File: config.mk
export PLATFORM = ihp-sg13g2
export DESIGN_NAME = mdu_seq
export DESIGN_NICKNAME = d
export VERILOG_FILES = /design/src/rtl/mdu_seq.sv
export SDC_FILE = /design/constraint.sdc
export NUM_CORES = 1
export LEC_CHECK = 0
export BUFFER_PORTS_ARGS = -buffer_cell sg13g2_buf_2
export CORE_MARGIN = 20
export CORE_UTILIZATION = 53
export DETAILED_ROUTE_END_ITERATION = 8
export GPL_TIMING_DRIVEN = 0
export PLACE_DENSITY = 0.83
export REMOVE_ABC_BUFFERS = 1
export SYNTH_ARGS = -nofsm -noshare
export SYNTH_HDL_FRONTEND = slang
export SYNTH_SLANG_ARGS = --single-unit
export TNS_END_PERCENT = 100
File: constraint.sdc
create_clock -name clk_i -period 2.5 [get_ports clk_i]
set_input_delay 0.5 -clock clk_i [delete_from_list [all_inputs] [get_ports clk_i]]
set_output_delay 0.5 -clock clk_i [all_outputs]
set_load 0.02 [all_outputs]
File: src/rtl/mdu_seq.sv
// Iterative radix-2 multiply/divide sequencer for the execute stage.
// One request at a time: WIDTH shift-add/shift-subtract cycles, one sign-fix
// cycle, then the 2*WIDTH-bit result is held until the consumer takes it.
module mdu_seq #(
   parameter int unsigned WIDTH = 32
) (
   input  logic             clk_i,
   input  logic             n_reset_i,
   input  logic             valid_i,
   output logic             ready_o,
   input  logic [1:0]       op_i,
   input  logic [WIDTH-1:0] rd_i,
   input  logic [WIDTH-1:0] rs_i,
   input  logic             kill_i,
   output logic             valid_o,
   input  logic             yumi_i,
   output logic [WIDTH-1:0] hi_o,
   output logic [WIDTH-1:0] lo_o,
   output logic             busy_o
);

   localparam int unsigned CntW = $clog2(WIDTH) + 1;

   typedef enum logic [1:0] {StIdle, StCalc, StFix, StDone} state_e;

   state_e               state_q;
   logic [CntW-1:0]      cnt_q;
   logic                 is_div_q;
   logic [2*WIDTH-1:0]   acc_q;      // mul: product:multiplier, div: remainder:quotient
   logic [WIDTH-1:0]     opnd_q;     // multiplicand or divisor magnitude
   logic [WIDTH-1:0]     rd_raw_q;   // dividend as presented, for divide-by-zero
   logic                 neg_lo_q;
   logic                 neg_hi_q;
   logic                 div_zero_q;
   logic [WIDTH-1:0]     hi_q;
   logic [WIDTH-1:0]     lo_q;

   // Operand magnitudes and result signs captured at accept
   logic                 sign_a, sign_b;
   logic [WIDTH-1:0]     mag_a, mag_b;

   // One radix-2 step and the sign/special-case fix-up
   logic [WIDTH:0]       mul_sum;
   logic [WIDTH:0]       div_shift;
   logic [WIDTH-1:0]     div_diff;
   logic [WIDTH-1:0]     div_rem;
   logic                 div_ge;
   logic [2*WIDTH-1:0]   step_acc;
   logic [2*WIDTH-1:0]   prod_res;
   logic [WIDTH-1:0]     fix_hi, fix_lo;

   // Decode operand signs and magnitudes of the incoming request
   always_comb begin
      sign_a = op_i[0] & rd_i[WIDTH-1];
      sign_b = op_i[0] & rs_i[WIDTH-1];
      mag_a  = sign_a ? -rd_i : rd_i;
      mag_b  = sign_b ? -rs_i : rs_i;
   end

   // Next accumulator value for one multiply or restoring-divide step
   always_comb begin
      mul_sum   = {1'b0, acc_q[2*WIDTH-1:WIDTH]} + (acc_q[0] ? {1'b0, opnd_q} : '0);
      div_shift = {acc_q[2*WIDTH-1:WIDTH], acc_q[WIDTH-1]};
      div_ge    = div_shift >= {1'b0, opnd_q};
      // When the trial subtract succeeds the true difference fits in WIDTH bits
      div_diff  = div_shift[WIDTH-1:0] - opnd_q;
      div_rem   = div_ge ? div_diff : div_shift[WIDTH-1:0];
      if (is_div_q) begin
         step_acc = {div_rem, acc_q[WIDTH-2:0], div_ge};
      end else begin
         step_acc = {mul_sum, acc_q[WIDTH-1:1]};
      end
   end

   // Apply recorded signs and the divide-by-zero override to the raw result
   always_comb begin
      prod_res = neg_lo_q ? -acc_q : acc_q;
      if (is_div_q) begin
         if (div_zero_q) begin
            fix_lo = '1;
            fix_hi = rd_raw_q;
         end else begin
            fix_lo = neg_lo_q ? -acc_q[WIDTH-1:0] : acc_q[WIDTH-1:0];
            fix_hi = neg_hi_q ? -acc_q[2*WIDTH-1:WIDTH] : acc_q[2*WIDTH-1:WIDTH];
         end
      end else begin
         fix_lo = prod_res[WIDTH-1:0];
         fix_hi = prod_res[2*WIDTH-1:WIDTH];
      end
   end

   // Sequencer FSM and datapath registers; kill has priority over everything
   always_ff @(posedge clk_i or negedge n_reset_i) begin
      if (!n_reset_i) begin
         state_q    <= StIdle;
         cnt_q      <= '0;
         is_div_q   <= 1'b0;
         acc_q      <= '0;
         opnd_q     <= '0;
         rd_raw_q   <= '0;
         neg_lo_q   <= 1'b0;
         neg_hi_q   <= 1'b0;
         div_zero_q <= 1'b0;
         hi_q       <= '0;
         lo_q       <= '0;
      end else if (kill_i) begin
         state_q <= StIdle;
         cnt_q   <= '0;
      end else begin
         unique case (state_q)
            StIdle: begin
               if (valid_i) begin
                  state_q    <= StCalc;
                  cnt_q      <= CntW'(WIDTH);
                  is_div_q   <= op_i[1];
                  acc_q      <= {{WIDTH{1'b0}}, (op_i[1] ? mag_a : mag_b)};
                  opnd_q     <= op_i[1] ? mag_b : mag_a;
                  rd_raw_q   <= rd_i;
                  neg_lo_q   <= sign_a ^ sign_b;
                  neg_hi_q   <= op_i[1] ? sign_a : (sign_a ^ sign_b);
                  div_zero_q <= op_i[1] & (rs_i == '0);
               end
            end
            StCalc: begin
               acc_q <= step_acc;
               cnt_q <= cnt_q - CntW'(1);
               if (cnt_q == CntW'(1)) begin
                  state_q <= StFix;
               end
            end
            StFix: begin
               hi_q    <= fix_hi;
               lo_q    <= fix_lo;
               state_q <= StDone;
            end
            StDone: begin
               if (yumi_i) begin
                  state_q <= StIdle;
               end
            end
            default: state_q <= StIdle;
         endcase
      end
   end

   assign ready_o = (state_q == StIdle);
   assign valid_o = (state_q == StDone);
   assign busy_o  = (state_q == StCalc) || (state_q == StFix);
   assign hi_o    = hi_q;
   assign lo_o    = lo_q;

endmodule
==> impl_metrics.yaml <==
run_status:
  outcome: "finished with violations"
  violations: "setup timing"
yosys:
  synth_commonest_cells: "o21ai_1 (369), nand2_1 (330), buf_1 (263), dfrbpq_1 (204), a21oi_1 (198)"
  yosysWarnings: 1
  synth_simple_gate_area_frac: 0.2277
  ys_top_cells_by_area: "dfrbpq_1 (31%), o21ai_1 (10%), xnor2_1 (8.6%), nand2_1 (7.4%), buf_1 (5.9%)"
  ys_seq_area_frac: 0.3081
  synth_cell_types: 33
  syn_area_mm2: 0.03244
  postSynthCellCount: 2556
  synth_top_area_share: 0.3081
  syn_area_per_cell_um2: 12.69
  synth_flop_cell: "dfrbpq_1"
  synth_most_common_cell: "o21ai_1"
  synth-compound-area-share: 0.2141
  yosys.area.top_type: "dfrbpq_1"
  synth_xor_area_frac: 0.1123
  synth-seq-cells: 204
  synth_comb_area_leader: "simple AND/OR/NAND/NOR gates"
  muxShareOfSynthArea: 0.03691
grt:
  grt_usage: 0.1470
  antenna_found_initial: 0
  grt_pass1_vias: 19159
  grt_pass1_wl_um: 141200
  overflow: 0
  grt_max_degree: 9
floorplanning:
  rows: 64
  io_pins: 138
  nWellTaps: 0
  die_h_um: 287.4
  core_mm2: 0.05980
  dieWidth_um: 287.4
  die-area_mm2: 0.08261
  start_util: 0.5425
placement:
  gp_congestion: 0.5348
  dp_cells: 2723
  numPortBuffers: 137
  placed_cell_area_mm2: 0.03362
  dp_hpwl_um: 70460
setup_path:
  endpoint_kind: "flip-flop"
  path_common_cell: "a221oi_1"
  crit_required_ps: 2650
  path_cells: "buf_1, buf_1, nand2b_1, nand2_1, a221oi_1, nor3_1, a21oi_1, a221oi_1, o21ai_1, a221oi_1, o21ai_1, a21oi_1, a21o_1, a21o_1, nand4_1"
  crit_type: "reg -> reg"
  max_stage_delay_ps: 250
  crit_fanout: 8
  crit_start: "opnd_q[3]$_DFFE_PN0P_"
  r2r_start: "opnd_q[3]$_DFFE_PN0P_"
  cp-start-kind: "flip-flop"
  slowest_stage: "nor3_1"
  worstPathArrival_ps: 2960
clocking:
  clk_root_buffer_cell: "buf_8"
  path_clk_slew_ps: 30
  clock_latency_ps: 320
  numCtsBuffers: 31
  max-clock-path-buffers: 3
  cts_tree: "built"
  clock_sinks: 204
  cts_hold_buffers: 0
  htreeDepth: 2
pwr:
  combPwrFrac: 0.426
  seq_power_share: 0.393
  p_per_area_mw_per_mm2: 413.9
  p_leak_nw: 1683
  peakVddDrop_uv: 10530
  intPower_mw: 10.03
  p_sw_frac: 0.3577
  pwr-share-clk: 0.181
  p_total_mw: 15.61
  p_sw_mw: 5.584
timing:
  drv_slew: 0
  worstMarginPinSlew_ps: 387.4
  setup_ws_ps: -307.7
  fin_skew_ps: 6.841
  fanout_violations: 0
  setup_viol: 65
  slew_headroom: 0.8455
  post-route-min-period_ps: 2808
  min_period_over_period: 1.123
  hold_viol_final: 0
  fmax_mhz: 356.2
  rsz0062_at_grt: "yes"
finish:
  syn_to_final_growth_pct: 16.25
  layout-drive-gt1-share: 0.1362
  layout.cells.non_filler: 2915
  layout.nets: 2985
  final_cell_area_mm2: 0.03771
  n_antenna_cell: 0
  register_area_mm2: 0.01002
  fin_util: 0.6306
  fill_cells: 2798
  multi_input_area_mm2: 0.01968
drt:
  drt_pass1_iterations: 5
  wire_per_inst_um: 33.97
  drt_wl_total_um: 99010
  vias_per_cell: 7.454
  drc: 0
  drtIter0Drc: 2793
  ant_nets: 0
  vias: 21728
worst_hold_path:
  worstHoldStart: "hi_o[12]$_DFFE_PN0P_"
  hp-class: "reg -> reg"
job:
  cap_violations: 0
-- path summary, 6_finish.rpt --
check | end | slack [ps] | cells past startpoint
max in group asynchronous | lo_o[4]$_DFFE_PN0P_ | 820 | 6
worst min-delay path | hi_o[12]$_DFFE_PN0P_ | 280 | 2
worst min register to register | hi_o[12]$_DFFE_PN0P_ | 280 | 2
worst max register to register | acc_q[44]$_DFFE_PN0P_ | -310 | 15
worst max-delay path | acc_q[44]$_DFFE_PN0P_ | -310 | 15
min in group asynchronous | rd_raw_q[18]$_DFFE_PN0P_ | 770 | 3
-- cells by family (layout without fill, tap and decap cells) --
kind of cell,count (synthesis),in the layout
xor+xnor,251,251
mux,66,66
compound gates,716,716
buf+inv,445,804
simple gates,874,874
flops,204,204
-- stage by stage --
stage          worst slack [ps]  hold slack (ps)  setup TNS [ps]
2_1_floorplan            -925.4            260.4          -67240
3_3_place_gp              -2364            270.5         -463290
3_5_place_dp              -1066            273.7          -66180
4_1_cts                  -215.2            281.5           -1449
5_1_grt                  -430.9            294.0          -16590
6_report                 -307.7            278.3           -9954
-- metal layers --
layer / track usage / vias to the layer above / wire, um
Metal4: 0.03850 / 137 / 18010
Metal2: 0.3537 / 9862 / 40620
Metal3: 0.2142 / 2326 / 39650
Metal5: 0 / - / 735
Metal1: - / 9403 / -
-- state kept, by name, summed over array words and instances (netlist names) --
signal / cells
neg_lo_q: 1
rd_raw_q: 32
div_zero_q: 1
cnt_q: 6
hi_o: 32
acc_q: 64
lo_o: 32
is_div_q: 1
opnd_q: 32
neg_hi_q: 1
state_q: 2
-- cell type report --
type                    count  area share
clock buffers              33     0.03680
clock inverters             1   0.0002887
inverters                 133     0.01948
multi-input cells        1907      0.5218
flip-flops and latches    204      0.2658
repair buffers            637      0.1558
-- worst max-delay path: cells and delay by family (launching register included) --
kind                   cells  cell delay, ps
AO/OA/AOI/OAI              9            1510
buffers and inverters      2             340
flip-flops                 1             180
AND/OR/NAND/NOR            4             640
-- power by group through the flow --
| stage | Sequential [mW] | Combinational (mW) | Clock, mW |
|---|---|---|---|
| after global placement | 6.67 | 4.50 | 0 |
| after detailed placement | 6.08 | 5.57 | 0 |
| after CTS | 6.08 | 6.06 | 2.79 |
| after global routing | 6.20 | 7.05 | 2.92 |
| final | 6.14 | 6.64 | 2.82 |
| after floorplan | 6.58 | 3.13 | 0 |
-- repair_timing --
| action | CTS | global route |
|---|---|---|
| setup endpoints to repair | 125 | 109 |
| pin swaps | 70 | 71 |
| setup buffers | 134 | 66 |
| gates resized for setup | 185 | 94 |
-- layout by cell type (no fill, tap or decap), types with 27 or more instances in the layout --
cell and count:
mux2_1 66, nor3_1 33, inv_1 127, nand2_1 323, nand2b_1 57, a21o_1 35
buf_2 180, dfrbpq_1 187, o21ai_1 369, and2_1 38, a21oi_1 175, buf_8 35
nor2_1 164, nand3_1 45, a22oi_1 81, buf_16 36, xor2_1 58, xnor2_1 193
buf_1 401, nor2b_1 32, or2_1 27, a221oi_1 32
No activity file was read; power rests on OpenSTA's default activity.
